==> src/rtl/cpu_pkg.sv <==
// Shared CPU types and address-space constants for the front end.
// Latency: n/a (types, constants and pure functions only).
// Backpressure: n/a. Macro defaults mirror cpu/constants.svh when it is not pulled in.
`ifndef BIT_WIDTH
`define BIT_WIDTH 32
`endif
`ifndef INST_COUNT
`define INST_COUNT 256
`endif
`ifndef INST_COUNT_L2
`define INST_COUNT_L2 8
`endif

package cpu_pkg;

   // Program counter sequencing states
   typedef enum logic [1:0] {
      IDLE     = 2'd0,
      RUN      = 2'd1,
      REDIRECT = 2'd2
   } pc_state_t;

   // Byte size of instruction memory; every fetch address lies below it
   localparam logic [`BIT_WIDTH-1:0] PC_LIMIT = `BIT_WIDTH'(`INST_COUNT * 4);

   // Keeps the in-range word address bits, drops byte offset and high bits
   localparam logic [`BIT_WIDTH-1:0] PC_MASK =
      (PC_LIMIT - `BIT_WIDTH'(1)) & ~(`BIT_WIDTH'(3));

   // Fold an arbitrary byte address onto a word-aligned in-range address
   function automatic logic [`BIT_WIDTH-1:0] pc_mask(input logic [`BIT_WIDTH-1:0] addr);
      return addr & PC_MASK;
   endfunction

endpackage

==> src/rtl/pc_unit.sv <==
// Program counter sequencer: drives the fetch address, tracks the fetched pc, handles redirects.
// Latency: issue -> inst_valid next cycle; branch -> target valid 2 cycles later.
// Backpressure: stall replays the held instruction and freezes pc; PC_ALIGN_CHECK_EN enables align_err.
module pc_unit
   import cpu_pkg::*;
#(
   parameter logic [`BIT_WIDTH-1:0] RESET_PC = '0
) (
   input  logic                   clk,
   input  logic                   nreset,
   input  logic                   enable,
   input  logic                   stall,
   input  logic                   branch_valid,
   input  logic [`BIT_WIDTH-1:0]  branch_target,
   output logic [`BIT_WIDTH-1:0]  fetch_pc,
   output logic                   fetch_enable,
   output logic [`BIT_WIDTH-1:0]  inst_pc,
   output logic                   inst_valid,
   output logic                   align_err
);

   pc_state_t             state_q;
   pc_state_t             state_d;
   logic [`BIT_WIDTH-1:0] pc_q;
   logic [`BIT_WIDTH-1:0] inst_pc_q;
   logic [`BIT_WIDTH-1:0] pc_inc;
   logic [`BIT_WIDTH-1:0] pc_seq;
   logic                  replay;
   logic                  issue;

   assign inst_valid   = (state_q == RUN);
   assign fetch_enable = enable;
   assign inst_pc      = inst_pc_q;

   // A stalled valid instruction is re-presented to the fetcher by re-driving its address
   assign replay   = inst_valid & stall;
   assign fetch_pc = replay ? inst_pc_q : pc_q;
   assign issue    = enable & ~branch_valid & ~replay;

   // Sequential successor wraps to zero at the top of instruction memory
   assign pc_inc = pc_q + `BIT_WIDTH'(4);
   assign pc_seq = (pc_inc == PC_LIMIT) ? '0 : pc_inc;

   // Next-state: disable dominates, then redirect, otherwise keep running
   always_comb begin
      state_d = state_q;
      if (!enable) begin
         state_d = IDLE;
      end else if (branch_valid) begin
         state_d = REDIRECT;
      end else begin
         state_d = RUN;
      end
   end

   // State register
   always_ff @(posedge clk or negedge nreset) begin
      if (!nreset) begin
         state_q <= IDLE;
      end else begin
         state_q <= state_d;
      end
   end

   // Address registers: a branch only retargets pc_q, an issue advances both
   always_ff @(posedge clk or negedge nreset) begin
      if (!nreset) begin
         pc_q      <= RESET_PC;
         inst_pc_q <= RESET_PC;
      end else if (branch_valid) begin
         pc_q      <= pc_mask(branch_target);
      end else if (issue) begin
         inst_pc_q <= fetch_pc;
         pc_q      <= pc_seq;
      end
   end

`ifdef PC_ALIGN_CHECK_EN
   logic align_q;

   // Sticky flag for any branch target that needed masking
   always_ff @(posedge clk or negedge nreset) begin
      if (!nreset) begin
         align_q <= 1'b0;
      end else if (branch_valid &&
                   ((branch_target[1:0] != 2'b00) || (branch_target >= PC_LIMIT))) begin
         align_q <= 1'b1;
      end
   end

   assign align_err = align_q;
`else
   assign align_err = 1'b0;
`endif

endmodule

==> config.mk <==
export PLATFORM = asap7
export DESIGN_NAME = pc_unit
export DESIGN_NICKNAME = d
export VERILOG_FILES = /design/src/rtl/cpu_pkg.sv /design/src/rtl/pc_unit.sv
export SDC_FILE = /design/constraint.sdc
export NUM_CORES = 1
export LEC_CHECK = 0
export BUFFER_PORTS_ARGS = -buffer_cell BUFx2_ASAP7_75t_R
export CORE_ASPECT_RATIO = 1.75
export CORE_MARGIN = 1.2
export CORE_UTILIZATION = 55
export CORNER = BC
export DETAILED_ROUTE_END_ITERATION = 12
export PLACE_DENSITY_LB_ADDON = 0.15
export SLEW_MARGIN = 0
export SYNTH_ARGS = -nofsm -noshare
export SYNTH_HDL_FRONTEND = slang
export SYNTH_SLANG_ARGS = --single-unit
==> constraint.sdc <==
# times in ps, capacitances in fF
create_clock -name clk -period 681 [get_ports clk]
set_input_delay 34.05 -clock clk [delete_from_list [all_inputs] [get_ports clk]]
set_output_delay 34.05 -clock clk [all_outputs]
set_load 2 [all_outputs]
==> results of run 1 <==
[per-layer routing]
| layer | wire length, um | vias up | track usage |
|---|---|---|---|
| M1 | - | 1650 | - |
| M2 | 410 | 2441 | 0.194 |
| M3 | 681 | 266 | 0.218 |
| M4 | 119 | 57 | 0.0329 |
| M5 | 47 | 0 | 0.0277 |
| M6 | 0 | 0 | 0 |
| M7 | 0 | - | 0 |
[state kept, by name, indices dropped and copies added, names as in the netlist]
register and flops:
inst_pc 32, pc_q 30, state_q 2
[how the worst min path moves through the flow]
| stage | start | end | slack [ps] | cells after the start |
|---|---|---|---|---|
| after CTS | branch_target[6] | pc_q[6] | 3 | 2 |
| after floorplan | nreset | inst_pc[0] | 17 | 0 |
| final | branch_target[2] | pc_q[2] | 4 | 2 |
| after global routing | branch_target[2] | pc_q[2] | 2 | 2 |
| after detailed placement | inst_pc[13] | inst_pc[13] | 42 | 1 |
| after global placement | inst_pc[13] | inst_pc[13] | 39 | 1 |
[layout make-up]
| cell class | count | area, um2 |
|---|---|---|
| fill | 616 | 33.0 |
| multi-input combinational | 283 | 28.3 |
| sequential | 64 | 24.3 |
| timing repair buffer | 80 | 5.86 |
| tap | 98 | 2.86 |
| tie | 65 | 2.84 |
| inverter | 55 | 2.41 |
| clock buffer | 15 | 1.88 |
| clock inverter | 1 | 0.0729 |
[Yosys cell counts (all sizes together), types with 4 or more instances]
master     count  share of area
AND2          25          0.038
AND3          14          0.021
AND4           4         0.0076
AND5           4         0.0081
AO21          47          0.072
AO32           6          0.012
BUF           30          0.038
DFFASRHQN     64           0.42
INV           55          0.042
NAND2         38          0.058
NOR2           7          0.011
OA21          45          0.080
OAI21         19          0.039
OR2           11          0.018
OR3           25          0.039
OR4           10          0.018
OR5            5          0.010
XNOR2          7          0.020
[logic make-up (layout without fill, tap and decap cells)]
logic type | count (synthesis) | after routing | synth area share
xor+xnor | 10 | 10 | 0.0280
buf+inv | 85 | 151 | 0.0804
other cells | 2 | 65 | 0.00153
compound gates | 127 | 127 | 0.229
flops | 64 | 64 | 0.424
simple gates | 146 | 146 | 0.238
[power groups by stage]
stage               Sequential (W)  Combinational, W  Clock, W
finish                    0.000116         0.0000780  0.000119
global route              0.000117         0.0000821  0.000124
CTS                       0.000116         0.0000784  0.000119
detailed placement        0.000119         0.0000780         0
global placement          0.000118         0.0000772         0
floorplan                 0.000116         0.0000571         0
[stage by stage]
stage	area [um2]	std cells
final	68.5	661
after global routing	68.5	661
after CTS	68.5	661
after detailed placement	66.5	645
after global placement	66.5	645
after floorplan	60.0	497
[critical path, delay by kind of cell, from the launching register on]
kind                   cells  cell delay (ps)
AO/OA/AOI/OAI              1               18
buffers and inverters      2               52
flip-flops                 1               40
AND/OR/NAND/NOR            4              244
==> run_results.csv, run 1 <==
group,metric,value,unit
status,status,"completed",
place,dp_slack,298,ps
clocking,cts_resized,0,
global_routing,grt_pass1_vias,4223,
timing,setup_ws,295,ps
drt,first_pass_iters,3,
drt,vias,4414,
worst_setup_path,worstRegToRegCells,7,
drt,vias_per_cell,6.68,
synth,synthArstFlopShare,1.00,
floorplan,die_w,10.1,um
floorplan,design.die.area,161,um2
timing,fin_crit,386,ps
global_routing,grt_pass1_wl,2010,um
synth,syn_area,57.3,um2
finish,layout_commonest_cell,"BUFx2",
place,io_buffers,78,
drt,wl_per_cell,1.90,um
timing,worst_pin_slew,242,ps
worst_setup_path,rrSetupSlack,295,ps
pwr,ir_drop,1260,uV
clocking,cts_root_buf,"BUFx4",
synth,yosysSeqAreaShare,0.424,
clocking,clk_latency,46,ps
clocking,clock-sinks,64,
timing,tns,0,ps
clocking,hold_buffers,0,
global_routing,grt_max_degree,65,
drt,drc,0,
floorplan,die_height,15.9,um
clocking,cts_buffers,9,
worst_setup_path,required,713,ps
floorplan,ios,104,
timing,fmaxAchievable,2590,MHz
worst_setup_path,cpPeakStageDelay,113,ps
pwr,power.density,4570,nW/um2
pwr,switching_share,0.323,
global_routing,overflow,0,
worst_setup_path,crit_fanout,39,
pwr,power.share.combinational,0.249,
synth,synth-main-ff-cell,"DFFASRHQNx1",
min_path,hp-class,"primary input to flip-flop",
synth,avgSynthCellArea,0.132,um2
worst_setup_path,cp.arrival,418,ps
finish,n_antenna_cell,0,
clocking,cts.path.max_buffers,2,
pwr,power,0.000313,W
pwr,p_int,0.000212,W
timing,fin_skew,3.18,ps
timing,holdWs,3.65,ps
clocking,post-cts-setup-buffers,0,
floorplan,core_area,101,um2
synth,syn_inst,434,
timing,relSlewSlack,0.245,
worst_setup_path,crit_path_end_kind,"flip-flop",
finish,final_core_util,0.675,
worst_setup_path,critPathLaunch,"state_q[0]",
pwr,clock_power_share,0.380,
finish,nets,595,
floorplan,rows,49,
pwr,p_sw,0.000101,W
synth,ys_ff_latch,64,
worst_setup_path,startpoint_type,"flip-flop",
clocking,cts_max_level,3,
timing,rsz0062_at_grt,"false",
place,gp_congestion,0.528,
clocking,cts_tree,"done",
place,dp_hpwl,896,um
drt,ant_nets,0,
pwr,p_leak,35.2,nW
floorplan,start_util,0.565,
clocking,path_clk_slew,16,ps
worst_setup_path,crit_slowest_cell,"AND3x1",
timing,period_share,0.566,
worst_setup_path,r2r-end,"pc_q[6]",
synth,synth_cell_types,35,
finish,drive_gt1_frac,0.346,
pwr,power.share.sequential,0.371,
timing,hold_violations,0,
worst_setup_path,worstSetupPathType,"flip-flop to flip-flop",
worst_setup_path,reg2reg_from,"state_q[0]",
finish,final_cell_mix,"80 x BUFx2, 64 x DFFASRHQNx1, 64 x TIEHIx1, 55 x INVx1, 47 x AO21x1",
drt,wl,1260,um
worst_setup_path,endpoint,"pc_q[6]",
drt,drt_iter0_drc,113,
synth,ys_warn_count,1,
global_routing,grt_use_total,0.0976,
timing,finalSetupViolCount,0,
run,maxCapViolations,0,
worst_setup_path,crit_chain,"INVx1, AND3x1, OR3x1, BUFx3, AND2x2, OR2x2, AO221x1",
timing,slew_violations,0,
finish,syn2layout_area_growth,19.6,%
Note: power is estimated with default switching activity, not from simulation.
==> run 2: changes to the inputs <==
--- a/config.mk
+++ b/config.mk
@@ -5,10 +5,11 @@
 export SDC_FILE = /design/constraint.sdc
 export NUM_CORES = 1
 export LEC_CHECK = 0
+export ABC_AREA = 1
 export BUFFER_PORTS_ARGS = -buffer_cell BUFx2_ASAP7_75t_R
 export CORE_ASPECT_RATIO = 1.75
 export CORE_MARGIN = 1.2
-export CORE_UTILIZATION = 55
+export CORE_UTILIZATION = 51
 export CORNER = BC
 export DETAILED_ROUTE_END_ITERATION = 12
 export PLACE_DENSITY_LB_ADDON = 0.15
==> constraint.sdc (replaced) <==
# times in ps, capacitances in fF
create_clock -name clk -period 335 [get_ports clk]
set_input_delay 16.75 -clock clk [delete_from_list [all_inputs] [get_ports clk]]
set_output_delay 16.75 -clock clk [all_outputs]
set_load 2 [all_outputs]
==> run_results.csv, run 2 <==
group,metric,value,unit
finish,layout.cells.non_filler,769,
drt,wl_per_cell,1.86,um
timing,period_share,0.800,
floorplan,core_area,119,um2
finish,syn2layout_area_growth,19.6,%
drt,drc,0,
clocking,cts_max_level,3,
pwr,p_leak,36.5,nW
worst_setup_path,reg2reg_from,"state_q[0]",
status,status,"completed",
synth,ys_warn_count,1,
timing,fin_skew,3.21,ps
synth,netlist_top_cells_count,"96 x NOR2x1, 92 x INVx1, 64 x DFFASRHQNx1",
clocking,clock-sinks,64,
synth,synthArstFlopShare,1.00,
worst_setup_path,crit_fanout,56,
clocking,clk_latency,47,ps
pwr,power,0.000580,W
timing,slew_violations,0,
timing,worst_pin_slew,231,ps
floorplan,start_util,0.530,
finish,largest_reg_flops,32,
drt,first_pass_iters,4,
min_path,hp-class,"primary input to asynchronous set/reset pin",
global_routing,overflow,0,
place,gp_congestion,0.550,
worst_setup_path,startpoint_type,"flip-flop",
synth,yosysMostFrequentCell,"NOR2x1",
clocking,cts.path.max_buffers,2,
global_routing,grt_pass1_wl,2220,um
floorplan,design.die.area,185,um2
worst_setup_path,crit_path_end_kind,"output port",
place,dp_slack,56.9,ps
synth,synth.area.top_cells,"DFFASRHQNx1 38%, NOR2x1 13%, AO21x1 8.7%",
pwr,power.density,7690,nW/um2
finish,nets,695,
drt,vias_per_cell,6.19,
global_routing,grt_pass1_vias,4534,
drt,m3_length,815,um
drt,drt-m2-wl,450,um
worst_setup_path,worstSetupPathType,"flip-flop to output port",
finish,n_antenna_cell,0,
floorplan,ios,104,
timing,fin_crit,268,ps
timing,setup_ws,66.9,ps
global_routing,grt_max_degree,65,
synth,syn_area,63.1,um2
drt,drt_iter0_drc,118,
timing,hold_violations,0,
synth,synth_cell_types,26,
timing,tns,0,ps
worst_setup_path,required,318,ps
worst_setup_path,cp.arrival,251,ps
synth,syn_inst,516,
pwr,ir_drop,2090,uV
drt,ant_nets,0,
clocking,cts_root_buf,"BUFx4",
floorplan,rows,53,
global_routing,grt_use_total,0.0947,
floorplan,die_height,17.1,um
timing,relSlewSlack,0.277,
synth,yosys.area.top_type_share,0.384,
timing,finalSetupViolCount,0,
synth,yosysTopAreaCell,"DFFASRHQNx1",
drt,wl,1430,um
clocking,cts_buffers,9,
synth,yosysSeqAreaShare,0.384,
drt,wl_m4,116,um
timing,rsz0062_at_grt,"false",
finish,layout_commonest_cell,"NOR2x1",
timing,fmaxAchievable,3730,MHz
synth,avgSynthCellArea,0.122,um2
synth,ys_ff_latch,64,
finish,final_cell_mix,"96 x NOR2x1, 93 x BUFx2, 92 x INVx1, 64 x DFFASRHQNx1, 64 x TIEHIx1",
floorplan,die_w,10.8,um
synth,synth-main-ff-cell,"DFFASRHQNx1",
finish,drive_gt1_frac,0.246,
drt,vias,4761,
place,io_buffers,78,
run,maxCapViolations,0,
place,place_inst,738,
clocking,cts_tree,"done",
worst_setup_path,critPathLaunch,"state_q[0]",
clocking,path_clk_slew,19,ps
place,dp_hpwl,1110,um
==> run 2: changes by cell type in the layout (fill, tap and decap cells not counted), moves of 9 or more <==
cell / previous run / this run
AO21x1: 47 / 63
BUFx2: 80 / 93
INVx1: 55 / 92
NAND2x1: 38 / 52
NOR2x1: 7 / 96
OA21x2: 45 / 3
OAI22x1: 1 / 11
OR3x1: 24 / 0
OR4x1: 9 / 0
==> run 2: cell families (layout without fill, tap and decap cells) <==
kind of cell | Yosys count | in the layout | share of synthesized area
simple gates | 204 | 204 | 0.302
flops | 64 | 64 | 0.384
other cells | 2 | 65 | 0.00139
xor+xnor | 7 | 7 | 0.0178
buf+inv | 122 | 206 | 0.100
compound gates | 117 | 117 | 0.194
==> run 2: area by class of cell <==
cell class / instances / area, um2
fillers: 711 / 43.6
multi-input cells: 328 / 32.4
flip-flops and latches: 64 / 24.3
repair buffers: 97 / 7.13
inverters: 93 / 4.10
well taps: 106 / 3.09
tie cells: 65 / 2.84
clock buffers: 10 / 1.09
clock inverters: 6 / 0.510
==> run 2: worst max-delay path, cell delays in order (launching register included) <==
cell         delay [ps]
DFFASRHQNx1          40
INVx1                10
AND3x1               21
BUFx3                53
NOR2x1               20
AO21x1               19
INVx1                 8
BUFx2                16
==> run 2: path summary, 6_finish.rpt <==
path	end	slack, ps	cells after the start
worst max-delay path	fetch_pc[12]	67	7
worst min-delay path	inst_pc[1]	3	1
worst max register to register	pc_q[14]	68	7
worst min register to register	inst_pc[2]	40	1
max in group asynchronous	pc_q[11]	276	1
min in group clk	pc_q[2]	5	4
==> run 2: through the flow <==
step,cell area [um2],hold WS (ps),utilization
2_1_floorplan,65.9,-0.153,-
3_3_place_gp,72.8,33.2,0.611
3_5_place_dp,72.8,33.3,0.611
4_1_cts,75.5,3.92,0.634
5_1_grt,75.5,2.80,0.634
6_report,75.5,3.45,0.634
==> run 2: where the power goes <==
group,switching [W],total (W),internal (W)
clock,0.000118,0.000206,0.0000886
sequential,0.0000197,0.000226,0.000206
combinational,0.0000849,0.000148,0.0000630
==> run 2: layer usage <==
metal	global-route usage	share of wire	vias to the layer above
M1	-	-	1823
M2	0.184	0.31	2606
M3	0.220	0.57	267
M4	0.0217	0.081	65
M5	0.0278	0.033	0
M6	0	0	0
M7	0	0	-
==> run 2: timing repair <==
action                                 in CTS  in global routing
hold buffers                               15                  0
gates resized for setup                     0                  0
endpoints found under the hold margin       9                  0
setup endpoints to repair                   0                  0
setup buffers                               0                  0
==> run 3: changes to the inputs <==
--- a/config.mk
+++ b/config.mk
@@ -9,7 +9,7 @@
 export BUFFER_PORTS_ARGS = -buffer_cell BUFx2_ASAP7_75t_R
 export CORE_ASPECT_RATIO = 1.75
 export CORE_MARGIN = 1.2
-export CORE_UTILIZATION = 51
+export CORE_UTILIZATION = 55
 export CORNER = BC
 export DETAILED_ROUTE_END_ITERATION = 12
 export PLACE_DENSITY_LB_ADDON = 0.15
==> constraint.sdc (replaced) <==
# times in ps, capacitances in fF
create_clock -name clk -period 260 [get_ports clk]
set_input_delay 13 -clock clk [delete_from_list [all_inputs] [get_ports clk]]
set_output_delay 13 -clock clk [all_outputs]
set_load 2 [all_outputs]
==> run_results.csv, run 3 (same netlist as run 2, synthesis figures left out) <==
group,metric,value,unit
floorplan,die_w,10.5,um
timing,fmaxAchievable,4050,MHz
worst_setup_path,cp.depth,12,
pwr,power,0.000807,W
global_routing,overflow,0,
place,dp_slack,19.9,ps
clocking,clock-sinks,64,
clocking,path_clk_slew,16,ps
finish,final_cell_mix,"96 x NOR2x1, 95 x BUFx2, 92 x INVx1, 64 x DFFASRHQNx1, 64 x TIEHIx1",
timing,finalSetupViolCount,0,
worst_setup_path,crit_chain,"NOR2x2, NAND2x2, NOR2x2, NAND2x2, INVx3, NAND2x1, NAND2x1, NAND2x1, NOR2x1, NAND3x1, OAI21x1, NAND2x1",
drt,drc,0,
pwr,p_leak,38.6,nW
worst_setup_path,rrSetupSlack,13,ps
worst_setup_path,crit_path_end_kind,"flip-flop",
finish,largest_reg_flops,32,
timing,slew_violations,0,
worst_setup_path,r2r-end,"pc_q[10]",
finish,syn2layout_area_growth,22.1,%
finish,nets,710,
pwr,ir_drop,4340,uV
drt,drt_iter0_drc,141,
global_routing,grt_pass1_wl,2290,um
timing,hold_violations,4,
place,gp_congestion,0.549,
drt,wl_per_cell,1.86,um
drt,wl,1450,um
worst_setup_path,cp.arrival,280,ps
floorplan,design.die.area,174,um2
worst_setup_path,required,293,ps
finish,final_area,77.1,um2
timing,fin_skew,3.02,ps
floorplan,die_height,16.6,um
worst_setup_path,crit_slowest_cell,"DFFASRHQNx1",
place,dp_hpwl,1130,um
drt,first_pass_iters,3,
global_routing,grt_max_degree,65,
finish,final_core_util,0.695,
timing,relSlewSlack,0.356,
worst_setup_path,path_common_cell,"NAND2x1",
worst_setup_path,reg2reg_from,"pc_q[2]",
timing,rsz0062_at_grt,"false",
finish,n_antenna_cell,0,
floorplan,rows,51,
finish,drive_gt1_frac,0.261,
status,status,"finished with violations",
floorplan,ios,104,
timing,period_share,0.950,
worst_setup_path,worst-path-buf-inv,1,
timing,worst_pin_slew,206,ps
global_routing,grt_use_total,0.102,
drt,ant_nets,0,
pwr,power.density,10500,nW/um2
run,maxCapViolations,0,
global_routing,grt_pass1_vias,4650,
timing,tns,0,ps
min_path,hp-class,"primary input to asynchronous set/reset pin",
timing,fin_crit,247,ps
drt,vias,4831,
worst_setup_path,cpPeakStageDelay,56,ps
clocking,cts_root_buf,"BUFx4",
timing,holdWs,-2.56,ps
drt,vias_per_cell,6.20,
place,placed_area,73.9,um2
worst_setup_path,crit_fanout,5,
clocking,cts_tree,"done",
status,violations,"hold timing",
finish,layout_commonest_cell,"NOR2x1",
clocking,clk_latency,47,ps
floorplan,start_util,0.570,
clocking,cts_max_level,3,
worst_setup_path,crit_family,"simple AND/OR/NAND/NOR gates",
clocking,cts.path.max_buffers,2,
worst_setup_path,critPathLaunch,"pc_q[2]",
place,io_buffers,78,
clocking,cts_buffers,9,
clocking,post-cts-setup-buffers,0,
worst_setup_path,startpoint_type,"flip-flop",
worst_setup_path,worstSetupPathType,"flip-flop to flip-flop",
worst_setup_path,worstRegToRegCells,12,
timing,setup_ws,13.0,ps
worst_setup_path,endpoint,"pc_q[10]",
floorplan,core_area,111,um2
-- run 3: changes by cell type in the layout (fill, tap and decap cells not counted), sizes merged --
cell  delta
BUF     +19
INV      -5
-- run 3: through the flow --
step                      hold slack [ps]  cells
after floorplan                     -3.90    579
after global placement               28.9    748
after detailed placement             29.4    748
after CTS                            1.37    778
after global routing                 1.14    779
final                               -2.56    779
-- run 3: final cells by class --
type / instances / area, um2
sequential: 64 / 24.3
clock buffer: 14 / 1.87
multi-input combinational: 328 / 32.4
timing repair buffer: 112 / 8.51
fill: 631 / 33.7
clock inverter: 1 / 0.0729
tie: 65 / 2.84
inverter: 93 / 4.10
tap: 102 / 2.97
-- run 3: worst min-delay path by stage --
| stage | endpoint | slack (ps) | startpoint | cells after the start |
|---|---|---|---|---|
| CTS | pc_q[2] | 1 | branch_target[2] | 4 |
| detailed placement | state_q[1] | 29 | enable | 2 |
| floorplan | inst_pc[0] | -4 | nreset | 0 |
| global route | pc_q[2] | 1 | branch_target[2] | 4 |
| global placement | state_q[1] | 29 | enable | 2 |
| finish | inst_pc[0] | -3 | nreset | 3 |
-- run 3: what timing repair did --
action | in CTS | in global routing
hold buffers | 15 | 1
setup endpoints to repair | 0 | 14
hold endpoints to repair | 9 | 7
gates resized for setup | 0 | 2
-- run 3: report_power, final --
part / leakage (nW) / switching, W / total (W) / internal (W)
Clock: 1.61 / 0.000134 / 0.000318 / 0.000184
Combinational: 30.2 / 0.000114 / 0.000200 / 0.0000862
Sequential: 6.71 / 0.0000225 / 0.000288 / 0.000266
Total: 38.6 / 0.000271 / 0.000807 / 0.000536
-- run 3: worst reg2reg max path, stage by stage, from the launching register on --
cell and delay (ps):
DFFASRHQNx1 56, NOR2x2 23, NAND2x2 23, NOR2x2 22, NAND2x2 23, INVx3 9, NAND2x1 10, NAND2x1 12
NAND2x1 14, NOR2x1 10, NAND3x1 14, OAI21x1 9, NAND2x1 9
-- run 3: metal layers --
layer,wire [um],GRT usage,vias up
M1,-,-,1852
M2,450,0.194,2649
M3,842,0.244,275
M4,114,0.0254,55
M5,41,0.0260,0
M6,0,0,0
M7,0,0,-
